<file path="config.mk">
export PLATFORM = ihp-sg13g2
export DESIGN_NAME = seq_addsub
export DESIGN_NICKNAME = d
export VERILOG_FILES = /design/src/rtl/seq_addsub.sv
export SDC_FILE = /design/constraint.sdc
export NUM_CORES = 1
export LEC_CHECK = 0
export ABC_AREA = 1
export BUFFER_PORTS_ARGS = -buffer_cell sg13g2_buf_2
export CORE_MARGIN = 24
export CORE_UTILIZATION = 25
export CTS_CLUSTER_SIZE = 7
export DETAILED_ROUTE_END_ITERATION = 12
export GPL_TIMING_DRIVEN = 0
export MAX_ROUTING_LAYER = Metal4
export SYNTH_ARGS = -nofsm -noshare
export SYNTH_HDL_FRONTEND = slang
export SYNTH_SLANG_ARGS = --single-unit
</file>
<file path="constraint.sdc">
create_clock -name clk -period 1.65 [get_ports clk]
set_input_delay 0.0825 -clock clk [delete_from_list [all_inputs] [get_ports clk]]
set_output_delay 0.0825 -clock clk [all_outputs]
set_load 0.05 [all_outputs]
</file>
<file path="src/rtl/seq_addsub.sv">
// Multi-cycle adder/subtractor: CHUNK bits per clock, LSB first, through a registered carry.
// Optional build macro ADDSUB_SAT_EN clamps s on signed overflow at completion.
module seq_addsub #(
  parameter int WIDTH = 16,
  parameter int CHUNK = 4
) (
  input  logic             clk,
  input  logic             rst,
  input  logic             start_valid,
  output logic             start_ready,
  input  logic [WIDTH-1:0] a,
  input  logic [WIDTH-1:0] b,
  input  logic             sub,
  output logic             res_valid,
  input  logic             res_ready,
  output logic [WIDTH-1:0] s,
  output logic             carry_out,
  output logic             overflow,
  output logic             busy
);

  localparam int NCHUNK = WIDTH / CHUNK;
  localparam int IDXW   = (NCHUNK > 1) ? $clog2(NCHUNK) : 1;

  typedef enum logic [1:0] {IDLE, RUN, DONE} state_t;

  state_t            state;
  logic [WIDTH-1:0]  a_q;
  logic [WIDTH-1:0]  b_q;
  logic              carry_q;
  logic [IDXW-1:0]   idx;

  logic [31:0]       base;
  logic [WIDTH-1:0]  a_sh;
  logic [WIDTH-1:0]  b_sh;
  logic [CHUNK-1:0]  a_k;
  logic [CHUNK-1:0]  b_k;
  logic [CHUNK:0]    sum_k;
  logic [WIDTH-1:0]  chunk_mask;
  logic [WIDTH-1:0]  s_merged;
  logic              last;
  logic              ovf;

`ifdef ADDSUB_SAT_EN
  function automatic logic [WIDTH-1:0] sat_value(input logic neg);
    return neg ? {1'b1, {(WIDTH-1){1'b0}}} : {1'b0, {(WIDTH-1){1'b1}}};
  endfunction
`endif

  assign start_ready = (state == IDLE) && !rst;
  assign busy        = (state != IDLE);

  // Slice selection by shifting keeps the datapath legal when CHUNK == WIDTH.
  assign base       = 32'(idx) * 32'(CHUNK);
  assign a_sh       = a_q >> base;
  assign b_sh       = b_q >> base;
  assign a_k        = a_sh[CHUNK-1:0];
  assign b_k        = b_sh[CHUNK-1:0];
  assign sum_k      = {1'b0, a_k} + {1'b0, b_k} + {{CHUNK{1'b0}}, carry_q};
  assign chunk_mask = WIDTH'({CHUNK{1'b1}});
  assign s_merged   = (s & ~(chunk_mask << base)) | (WIDTH'(sum_k[CHUNK-1:0]) << base);
  assign last       = (idx == IDXW'(NCHUNK - 1));
  assign ovf        = (a_q[WIDTH-1] == b_q[WIDTH-1]) && (s_merged[WIDTH-1] != a_q[WIDTH-1]);

  always_ff @(posedge clk) begin
    if (rst) begin
      state     <= IDLE;
      s         <= '0;
      carry_out <= 1'b0;
      overflow  <= 1'b0;
      res_valid <= 1'b0;
      idx       <= '0;
      carry_q   <= 1'b0;
    end else begin
      case (state)
        IDLE: begin
          if (start_valid) begin
            a_q     <= a;
            b_q     <= b ^ {WIDTH{sub}};
            carry_q <= sub;
            idx     <= '0;
            state   <= RUN;
          end
        end
        RUN: begin
          s       <= s_merged;
          carry_q <= sum_k[CHUNK];
          idx     <= idx + 1'b1;
          if (last) begin
            carry_out <= sum_k[CHUNK];
            overflow  <= ovf;
            res_valid <= 1'b1;
            state     <= DONE;
`ifdef ADDSUB_SAT_EN
            if (ovf) s <= sat_value(a_q[WIDTH-1]);
`endif
          end
        end
        DONE: begin
          if (res_ready) begin
            res_valid <= 1'b0;
            state     <= IDLE;
          end
        end
        default: state <= IDLE;
      endcase
    end
  end

endmodule

</file>
# Word-level counts from Yosys, hierarchy flattened
# Cells that the tools add are included.
# op_classes
n_addsub	3
n_eq_ne	8
shifts	4
n_mux	11
n_bitwise	5
n_reduce_logical	12
# ops
operator	n
$shr 16x4->4	2
$and 16x16->16	1
$not 16->16	1
$or 16x16->16	1
$shl 4x4->16	1
$shl 4x4->16 const A	1
$xor 16x16->16	1
$reduce_and 3->1	3
$mux 2	4
$ne 2x2->1 const B	3
$pmux 2 s3	1
$reduce_bool 2->1	3
$add 4x4->5	1
$add 5x1->5	1
$eq 2x2->1 const B	2
$pmux 1 s2	2
$pmux 2 s2	1
$reduce_and 2->1	2
$mux 1	3
$add 2x1->2 const B	1
$eq 2x1->1 const B	1
$logic_and 1x1->1	2
$logic_not 2->1	1
$eq 1x1->1	1
other kinds (3)	3
# word_totals
regBits	56
output_inout_bits	21

# Logic depth before layout (Yosys ltp)
# Gate-level depths: netlist of run 1.
# depth
depth_word	7
mapped_depth	16
ltp_nobuf	15

# Worst setup path after synthesis of run 1
# Ideal clock, no wire load.
# synth_timing
kind	reg-to-reg
from	reg state[1]
to	reg a_q[15]
setup_ps	118
t_arrival_ps	1406
required_time_ps	1532
slack_ps	126
path_stages_with_launch	8
path_buffers	2
synth_period_minus_slack_ps	1524
cell_sequence	dfrbpq_1 > nor2_1 > inv_1 > nor2_1 > nand2_1 > buf_1 > buf_1 > mux2_1
# synth_via
elab_chain_len	2
# synth_lines
element	line	rtl
start: declaration	27	state_t state;
start signal: assignment	67	state <= IDLE;
start signal: assignment	82	state <= RUN;
start signal: assignment	93	state <= DONE;
$logic_not 2->1	75	case (state)
$reduce_and 3->1 (no source line)	-	
end signal: assignment	78	a_q <= a;
end: declaration	28	logic [WIDTH-1:0] a_q;
# Every way passes these cells.
# A chain may end at the register's enable or synchronous reset.

# Worst setup path after layout of run 1
# layout_timing
from	reg idx[0]
to	reg overflow
# layout_via
elab_chain_len	7
word_cells_on_any_way	13
classes_between	add/sub (2); eq/ne (2); shift (4); bitwise (3); reduce/logical (2)
# layout_lines
element	line	rtl
start: declaration	31	logic [IDXW-1:0] idx;
start signal: assignment	88	idx <= idx + 1'b1;
$shr 16x4->4, on equally long branches	55, 56	
$add 4x4->5	59	assign sum_k = {1'b0, a_k} + {1'b0, b_k} + {{CHUNK{1'b0}}, carry_q};
$add 5x1->5	59	
$shl 4x4->16	61	assign s_merged = (s & ~(chunk_mask << base)) | (WIDTH'(sum_k[CHUNK-1:0]) << base);
$or 16x16->16	61	
$ne 1x1->1	63	assign ovf = (a_q[WIDTH-1] == b_q[WIDTH-1]) && (s_merged[WIDTH-1] != a_q[WIDTH-1]);
$logic_and 1x1->1	63	
end signal: assignment	91	overflow <= ovf;
end: declaration	18	output logic overflow,
# Parallel ways exist; a longest one is shown, timed or not.

==> results of run 1 <==
what timing repair did:
| item | in CTS | in global routing |
|---|---|---|
| setup buffers | 2 | 17 |
| endpoints found under the setup margin | 15 | 11 |
| gates cloned | 0 | 0 |
| gates resized for setup | 10 | 13 |
| pin swaps | 6 | 9 |
| hold buffers | 0 | 0 |
per-layer routing:
metal,wire (um),up-vias,track usage (%)
Metal1,-,1250,-
Metal2,5570,946,9.45
Metal3,5040,26,6.97
Metal4,141,0,0
Metal5,0,-,-
worst max-delay path: cells and delay by family (launching register included):
kind | cells | cell delay (ns)
buffers and inverters | 4 | 0.34
AND/OR/NAND/NOR | 10 | 0.69
XOR/XNOR | 1 | 0.19
flip-flops | 1 | 0.20
final cells by class:
type	instances	area, um^2	area share, %
sequential	56	2750	43.0
multi-input combinational	203	2020	31.6
buffer	11	79.8	1.25
clock buffer	9	212	3.32
timing repair buffer	86	816	12.8
tie	56	406	6.36
inverter	18	109	1.70
cells in the mapped netlist:
cell,n
nand3b_1,1
inv_1,16
nor2b_2,2
nand3_1,12
nor3_1,1
mux2_1,13
xor2_1,2
and2_1,1
a22oi_1,5
nand2_2,4
xnor2_1,20
a221oi_1,1
tiehi,1
o21ai_1,38
nor2b_1,3
nor2_1,18
buf_16,1
nor2_2,2
dfrbpq_1,56
inv_2,2
a21oi_1,28
nand2_1,50
buf_1,11
buf_8,1
or2_1,2
power by group through the flow:
stage / registers (mW) / logic (mW) / clock network [mW]
3_3_place_gp: 2.11 / 0.466 / 0
5_1_grt: 2.12 / 0.583 / 0.779
6_report: 2.10 / 0.524 / 0.709
2_1_floorplan: 2.12 / 0.316 / 0
3_5_place_dp: 2.12 / 0.487 / 0
4_1_cts: 2.10 / 0.497 / 0.736
registers in the layout, indices dropped and copies added (netlist names):
name and count:
a_q 16, carry_out 1, state 2, overflow 1, res_valid 1, idx 2, s 16, carry_q 1
b_q 16
per-stage QoR:
step	power [mW]	std cells	worst slack [ns]	instance area, um^2
5_1_grt	3.48	439	-0.00788	6390
3_5_place_dp	2.60	413	-0.239	5980
4_1_cts	3.33	424	0.00815	6250
3_3_place_gp	2.58	401	0.0499	5890
6_report	3.33	439	0.109	6390
2_1_floorplan	2.44	346	0.126	5390
cell families (layout without fill, tap and decap cells):
kind of cell    count (synthesis)  in the layout
other cells                     1             56
mux                            13             13
buf+inv                        31            124
flops                          56             56
simple gates                   96             96
xor+xnor                       22             22
compound gates                 72             72
worst min-delay path by stage:
stage                     slack (ns)  depth (start not counted)       end
after floorplan                 0.20                          2    a_q[5]
after global placement          0.26                          3    a_q[7]
after detailed placement        0.22                          2  state[1]
after CTS                       0.02                          2  state[1]
after global routing            0.03                          2  state[1]
final                           0.03                          2  state[1]
==> run summary, run 1 <==
### STA
• final worst clock skew: 0.00375 ns
• pins over their fanout limit: 0
• Achievable Freq: 0.649 GHz
• period utilization: 93.4%
• number of max-slew violations in the final report: 0
• count of final setup violators: 0
• Slew HR: 86.8%
• number of failing hold endpoints at the final stage: 0
• shortest clock period the worst path allows after layout: 1.54 ns
• transition at the pin with the smallest max-transition slack: 0.330 ns
• Fin Setup TNS: 0 ns
• worst hold margin: 0.0329 ns

### Die
• placement row count: 36
• Initial Util: 26.0%
• core area: 19200 um^2
• count of inserted tapcells: 0
• die boundary height: 189 um
• die footprint: 35800 um^2
• chip width: 189 um
• top-level I/O count: 58

### Clocking
• CTS Buffer Depth: 2
• clock root buffer: buf_8
• number of H-tree branching levels: 3
• clock tree from TritonCTS: built
• Worst-Skew Late Latency: 0.18 ns
• clock transition time at the flip-flop clock pins of the worst setup and hold paths: 0.03 ns
• total number of clock tree sinks: 56
• total clock buffers created by CTS: 9

### Logic synthesis
• number of distinct standard cells referenced by the synthesized netlist: 25
• fraction of synthesized cell area taken by the top area cell type: 54.9%
• multiplexer area fraction after synthesis: 4.72%
• Ys Warns: 1
• mean cell area of the mapped netlist: 17.2 um^2
• combinational family with the most area after synthesis: simple AND/OR/NAND/NOR gates
• post-synthesis xor/xnor area fraction: 6.40%
• count of mapped cells out of synthesis: 291
• share of the synthesized area in compound gates (AO/OA/AOI/OAI): 13.4%
• leading post-synthesis cells by cell area: dfrbpq_1 55%, nand2_1 7.3%, o21ai_1 6.9%
• summed instance area of the synthesized netlist: 4990 um^2
• cell type with the highest aggregate area in the netlist: dfrbpq_1
• simple-gate share of the synthesized area: 15.4%
• number of flip-flops and latches in the synthesized netlist: 56
• sequential share of the synthesized area: 54.9%

### Finish
• number of diodes added for antenna fixing: 0
• most common library cell in the layout ignoring fill and taps: tiehi
• final core utilization: 33.3%
• area delta synth->final: 28.1%
• most frequent cells in the layout: 56 x tiehi, 55 x buf_2, 54 x dfrbpq_1, 47 x nand2_1, 39 x buf_1
• share of layout cells above drive strength 1: 19.8%
• count of fill cells added during filler insertion: 1296
• Final #Nets: 478

### Hold path
• critical hold path startpoint: rst
• Hold WC Path Type: in -> reg

### Worst setup path
• worst reg2reg path startpoint: idx[0]
• Worst setup EP type: flop
• endpoint arrival time on the critical path: 1.60 ns
• Register-to-Register Setup Slack: 0.11 ns
• type of element launching the critical path: flop
• biggest fanout along the worst timing path: 8
• delay of the slowest cell on the worst path: 0.20 ns
• Crit Reg-Reg Endpoint: overflow
• R2R cell count: 15
• worst path required time: 1.71 ns
• library cell contributing the largest single delay on the critical path: dfrbpq_2
• critical path class: reg -> reg
• worst-path cell chain: buf_16 > nor2_2 > buf_8 > buf_1 > buf_1 > nand2_1 > nand3_1 > xor2_1 > nand2_2 > nand3_1 > nand3_1 > nand2_1 > nand2_1 > nor2b_2 > nor2b_2
• crit path to: overflow
• Critical Path Start: idx[0]

### GRT
• number of global-route vias before repair: 2392
• largest net degree at the start of global routing: 9
• Global Route Usage Sum: 5.60%
• aggregate global routing overflow: 0
• number of antenna violations at the first check in global routing: 0
• global-route wire length before repair: 16.1 mm

### Power and ir drop
• combinational share of power: 15.7%
• internal power: 2.65 mW
• proportion of total power due to net switching: 20.5%
• cell leakage power: 824 nW
• sequential fraction of design power: 63.0%
• power density over the cells: 521 nW/um^2
• IR drop worst, VDD: 3.46 mV
• Switch Pwr: 0.683 mW
• proportion of power drawn by the clock network: 21.3%

### Status
• outcome: finished clean

### Detailed routing
• first-pass iteration count of the detailed router: 4
• vias per inst: 5.06
• average wire per standard cell: 24.5 um
• aggregate routed wire length: 10.8 mm
• # DRC: 0
• number of nets with antenna violations after detailed routing: 0
• first-iteration detailed-routing DRC count: 126
• vias after detailed routing: 2222

### Placement
• Post-DP HPWL: 8.64 mm
• last weighted congestion value of the routability-driven placer: 0.650
• count of input and output buffers: 55

### Run
• maximum capacitance violations: 0

Note: power is estimated with default switching activity, not from simulation.
==> run 2: changes to the inputs <==
- BUFFER_PORTS_ARGS: -buffer_cell sg13g2_buf_2 -> unset
- CELL_PAD_IN_SITES_DETAIL_PLACEMENT: unset -> 2
- CELL_PAD_IN_SITES_GLOBAL_PLACEMENT: unset -> 2
- DONT_BUFFER_PORTS: unset -> 1
- PLACE_DENSITY_LB_ADDON: unset -> 0.1
==> run summary, run 2 (synthesis gave the netlist of run 1 again) <==
### Status
• outcome: finished clean

### Finish
• post-route cell area: 5990 um^2
• Final #Nets: 423
• most frequent cells in the layout: 56 x tiehi, 55 x dfrbpq_1, 46 x nand2_1, 38 x o21ai_1, 31 x buf_1
• Largest regs: a_q x16, b_q x16, s x16
• most common library cell in the layout ignoring fill and taps: tiehi
• share of layout cells above drive strength 1: 12.2%
• final core utilization: 31.2%
• number of diodes added for antenna fixing: 0
• area delta synth->final: 19.9%

### Hold path
• Hold WC Path Type: in -> reg
• critical hold path startpoint: start_valid

### Worst setup path
• type of element launching the critical path: flop
• Worst setup EP type: flop
• worst path required time: 1.72 ns
• critical path class: reg -> reg
• worst reg2reg path startpoint: idx[1]
• Register-to-Register Setup Slack: 0.04 ns
• Critical Path Start: idx[1]
• biggest fanout along the worst timing path: 8
• endpoint arrival time on the critical path: 1.68 ns

### Detailed routing
• number of nets with antenna violations after detailed routing: 0
• # DRC: 0
• average wire per standard cell: 31.2 um
• first-iteration detailed-routing DRC count: 46
• vias per inst: 5.41
• vias after detailed routing: 2077
• first-pass iteration count of the detailed router: 4
• aggregate routed wire length: 12.0 mm

### STA
• unrepaired setup endpoints after global routing: yes
• Slew HR: 84.4%
• period utilization: 97.5%
• count of final setup violators: 0
• worst hold margin: 0.0189 ns
• transition at the pin with the smallest max-transition slack: 0.392 ns
• pins over their fanout limit: 0
• Achievable Freq: 0.622 GHz
• number of max-slew violations in the final report: 0
• shortest clock period the worst path allows after layout: 1.61 ns
• number of failing hold endpoints at the final stage: 0
• final worst clock skew: 0.00378 ns

### Power and ir drop
• cell leakage power: 838 nW
• power density over the cells: 567 nW/um^2
• total power: 3.40 mW
• IR drop worst, VDD: 8.12 mV

### Placement
• post-detailed-placement cell area: 5480 um^2
• Post-DP HPWL: 9.33 mm
• last weighted congestion value of the routability-driven placer: 0.607
• count of input and output buffers: 0

### Clocking
• number of H-tree branching levels: 3
• clock root buffer: buf_8
• clock transition time at the flip-flop clock pins of the worst setup and hold paths: 0.03 ns
• CTS Hold Buffers Added: 0
• Worst-Skew Late Latency: 0.18 ns
• CTS Buffer Depth: 2
• total number of clock tree sinks: 56
• total clock buffers created by CTS: 9
• clock tree from TritonCTS: built

### Run
• maximum capacitance violations: 0

### GRT
• Global Route Usage Sum: 6.30%
• number of global-route vias before repair: 2362
• aggregate global routing overflow: 0
• number of antenna violations at the first check in global routing: 0
• largest net degree at the start of global routing: 9
• global-route wire length before repair: 17.5 mm

### Die
• core area: 19200 um^2
• placement row count: 36
• die footprint: 35800 um^2
• count of inserted tapcells: 0
• Initial Util: 26.0%
• chip width: 189 um
• die boundary height: 189 um
• top-level I/O count: 58

run 2: cell types whose count changed in the layout (fill, tap and decap cells not counted), sizes merged:
cell | before | now
buf | 106 | 51
run 2: repair_timing:
action / in CTS / in global routing
endpoints found under the setup margin: 49 / 34
cloned: 0 / 0
pin swaps: 10 / 13
setup buffers: 7 / 11
resized for setup: 16 / 19
run 2: routing by layer:
| metal | up-vias | wire (um) | track usage [%] |
|---|---|---|---|
| Metal5 | - | 0 | - |
| Metal2 | 921 | 6470 | 11.0 |
| Metal3 | 8 | 5490 | 7.53 |
| Metal1 | 1148 | - | - |
| Metal4 | 0 | 15 | 0 |
run 2: stage by stage:
stage                     setup WS [ns]  std cells  setup TNS (ns)
after floorplan                   0.126        346               0
after global placement           -0.141        346           -2.74
after detailed placement         -0.371        358          -10.52
after CTS                       -0.0117        374         -0.0117
after global routing             -0.120        384          -0.716
final                            0.0412        384               0
run 2: layout make-up:
| class | count | area [um^2] |
|---|---|---|
| multi-input cells | 203 | 2060 |
| clock buffers | 9 | 212 |
| tie cells | 56 | 406 |
| inverters | 18 | 114 |
| flip-flops and latches | 56 | 2750 |
| fillers | 1369 | 13200 |
| repair buffers | 30 | 347 |
| plain buffers | 12 | 105 |
run 2: path summary, 6_finish.rpt:
kind	to	cells after the start
max	overflow	17
min	state[0]	2
max reg2reg	overflow	17
min reg2reg	b_q[5]	2
run 2: worst max-delay path: stages (launching register included):
cell and delay [ns]:
dfrbpq_1 0.18, buf_8 0.08, buf_16 0.08, nor2_2 0.07, buf_8 0.10, nand2_2 0.04, o21ai_1 0.08, nor2_2 0.09
xnor2_1 0.12, o21ai_1 0.17, nand2_2 0.09, nand2_2 0.04, nand2_2 0.06, nand3_1 0.06, nand2_1 0.05, nand2_1 0.04
nor2b_2 0.10, nor2b_2 0.03
run 2: power by group:
group / total [mW] / switching [mW] / internal [mW]
clock: 0.743 / 0.340 / 0.402
combinational: 0.527 / 0.312 / 0.215
sequential: 2.13 / 0.0884 / 2.04
total: 3.40 / 0.740 / 2.65
==> run 3: changes to the inputs <==
- ABC_AREA: 1 -> unset
- ABC_CLOCK_PERIOD_IN_PS: unset -> 1650
==> run summary, run 3 <==
### Finish
• most common library cell in the layout ignoring fill and taps: tiehi
• area delta synth->final: 16.9%
• number of diodes added for antenna fixing: 0
• share of layout cells above drive strength 1: 8.88%
• Final #Nets: 377
• post-route cell area: 5950 um^2
• Largest regs: a_q x16, b_q x16, s x16
• most frequent cells in the layout: 56 x tiehi, 55 x dfrbpq_1, 32 x nand2_1, 23 x xnor2_1

### Worst setup path
• type of element launching the critical path: flop
• delay of the slowest cell on the worst path: 0.20 ns
• Crit Reg-Reg Endpoint: overflow
• critical path class: reg -> reg
• crit path to: overflow
• worst path required time: 1.69 ns
• worst-path cell chain: buf_16 > buf_4 > buf_8 > mux4_1 > a22oi_1 > inv_1 > o21ai_1 > xnor2_1 > buf_8 > nor2b_1 > nor4_2
• Register-to-Register Setup Slack: 0.16 ns
• library cell contributing the largest single delay on the critical path: dfrbpq_2
• R2R cell count: 11
• Critical Path Most Common Cell: buf_8
• Critical Path Start: idx[0]
• worst reg2reg path startpoint: idx[0]
• endpoint arrival time on the critical path: 1.53 ns
• Worst setup EP type: flop
• biggest fanout along the worst timing path: 8

### Die
• chip width: 191 um
• die boundary height: 191 um
• Initial Util: 25.5%
• core area: 19900 um^2
• die footprint: 36400 um^2
• placement row count: 37
• top-level I/O count: 58
• count of inserted tapcells: 0

### Detailed routing
• aggregate routed wire length: 11.3 mm
• number of nets with antenna violations after detailed routing: 0
• average wire per standard cell: 33.5 um
• first-pass iteration count of the detailed router: 4
• first-iteration detailed-routing DRC count: 54
• # DRC: 0
• vias per inst: 5.46
• vias after detailed routing: 1845

### Placement
• Post-DP HPWL: 8.91 mm
• count of input and output buffers: 0
• post-detailed-placement cell area: 5580 um^2
• last weighted congestion value of the routability-driven placer: 0.609

### Logic synthesis
• sequential share of the synthesized area: 53.9%
• commonest register cell after synthesis: dfrbpq_1
• count of mapped cells out of synthesis: 258
• number of flip-flops and latches in the synthesized netlist: 56
• Ys Warns: 1
• most instantiated library cell after synthesis: dfrbpq_1
• fraction of synthesized cell area taken by the top area cell type: 53.9%
• leading cell types by count after synthesis: 56 x dfrbpq_1, 33 x nand2_1, 23 x xnor2_1, 22 x a21oi_1, 22 x o21ai_1
• mean cell area of the mapped netlist: 19.7 um^2
• cell type with the highest aggregate area in the netlist: dfrbpq_1
• summed instance area of the synthesized netlist: 5090 um^2
• number of distinct standard cells referenced by the synthesized netlist: 26
• leading post-synthesis cells by cell area: dfrbpq_1 54%, mux2_1 7.1%, xnor2_1 6.6%

### Clocking
• CTS Buffer Depth: 2
• clock tree from TritonCTS: built
• total number of clock tree sinks: 56
• number of H-tree branching levels: 3
• total clock buffers created by CTS: 9
• clock transition time at the flip-flop clock pins of the worst setup and hold paths: 0.03 ns
• clock root buffer: buf_8
• CTS Hold Buffers Added: 0
• Worst-Skew Late Latency: 0.18 ns

### STA
• Fin Setup TNS: 0 ns
• pins over their fanout limit: 0
• unrepaired setup endpoints after global routing: no
• transition at the pin with the smallest max-transition slack: 0.421 ns
• number of max-slew violations in the final report: 0
• number of failing hold endpoints at the final stage: 0
• final worst clock skew: 0.00303 ns
• shortest clock period the worst path allows after layout: 1.49 ns
• Achievable Freq: 0.672 GHz
• count of final setup violators: 0
• Slew HR: 83.2%
• period utilization: 90.2%

### GRT
• largest net degree at the start of global routing: 9
• number of global-route vias before repair: 2168
• global-route wire length before repair: 16.7 mm
• aggregate global routing overflow: 0
• number of antenna violations at the first check in global routing: 0
• Global Route Usage Sum: 6.05%

### Power and ir drop
• cell leakage power: 891 nW
• total power: 3.45 mW
• power density over the cells: 579 nW/um^2
• IR drop worst, VDD: 2.59 mV

### Status
• outcome: finished clean

### Run
• maximum capacitance violations: 0

### Hold path
• Hold WC Path Type: in -> reg

==> run 3: critical path: cells and delay by family (launching register included) <==
kind                   cells  cell delay [ns]
AO/OA/AOI/OAI              2             0.25
buffers and inverters      5             0.43
AND/OR/NAND/NOR            2             0.16
multiplexers               1             0.16
XOR/XNOR                   1             0.15
flip-flops                 1             0.20
==> run 3: layout make-up <==
type | instances | area (um^2)
Multi-Input combinational cell | 181 | 2140
Tie cell | 56 | 406
Sequential cell | 56 | 2750
Buffer | 15 | 205
Clock buffer | 9 | 212
Timing Repair Buffer | 18 | 227
Inverter | 3 | 16.3
Fill cell | 1396 | 14000
==> run 3: how the worst min path moves through the flow <==
stage / end / cells past startpoint / slack, ns / startpoint
finish: a_q[0] / 1 / 0.03 / a[0]
global route: a_q[2] / 1 / 0.005 / a[2]
CTS: a_q[2] / 1 / 0.02 / a[2]
detailed placement: a_q[2] / 1 / 0.22 / a[2]
global placement: a_q[8] / 1 / 0.21 / a[8]
floorplan: a_q[10] / 1 / 0.21 / a[10]
==> run 3: logic make-up (layout without fill, tap and decap cells) <==
family / Yosys count / after routing / synth area share, %
compound gates: 45 / 45 / 8.05
xor+xnor: 24 / 24 / 6.84
buf+inv: 20 / 45 / 4.28
flops: 56 / 56 / 53.9
mux: 28 / 28 / 13.1
other cells: 1 / 56 / 0.143
simple gates: 84 / 84 / 13.7
==> run 3: where the power goes <==
group	switching, mW	internal [mW]
registers	0.109	2.06
logic	0.277	0.266
clock network	0.332	0.402
total	0.718	2.73
==> run 3: timing repair <==
action / 4_1_cts / 5_1_grt
setup buffers: 4 / 2
gates resized for setup: 16 / 10
pin swaps: 3 / 4
setup endpoints to repair: 43 / 27
==> run 3: per-layer routing <==
layer   vias to the layer above  track usage [%]  wire length [um]
Metal1                     1041                -                 -
Metal2                      802             10.7              6190
Metal3                        2             7.12              5130
Metal4                        0                0                 5
Metal5                        -                -                 0
==> run 3: through the flow <==
step | setup WS, ns | utilization (%) | hold slack, ns | cells
3_5_place_dp | -0.772 | 28.0 | 0.216 | 325
6_report | 0.162 | 29.8 | 0.0329 | 338
5_1_grt | 0.00151 | 29.8 | 0.00459 | 338
3_3_place_gp | -0.457 | 27.5 | 0.214 | 313
2_1_floorplan | 0.0324 | - | 0.214 | 313
4_1_cts | 0.00466 | 29.6 | 0.0157 | 338
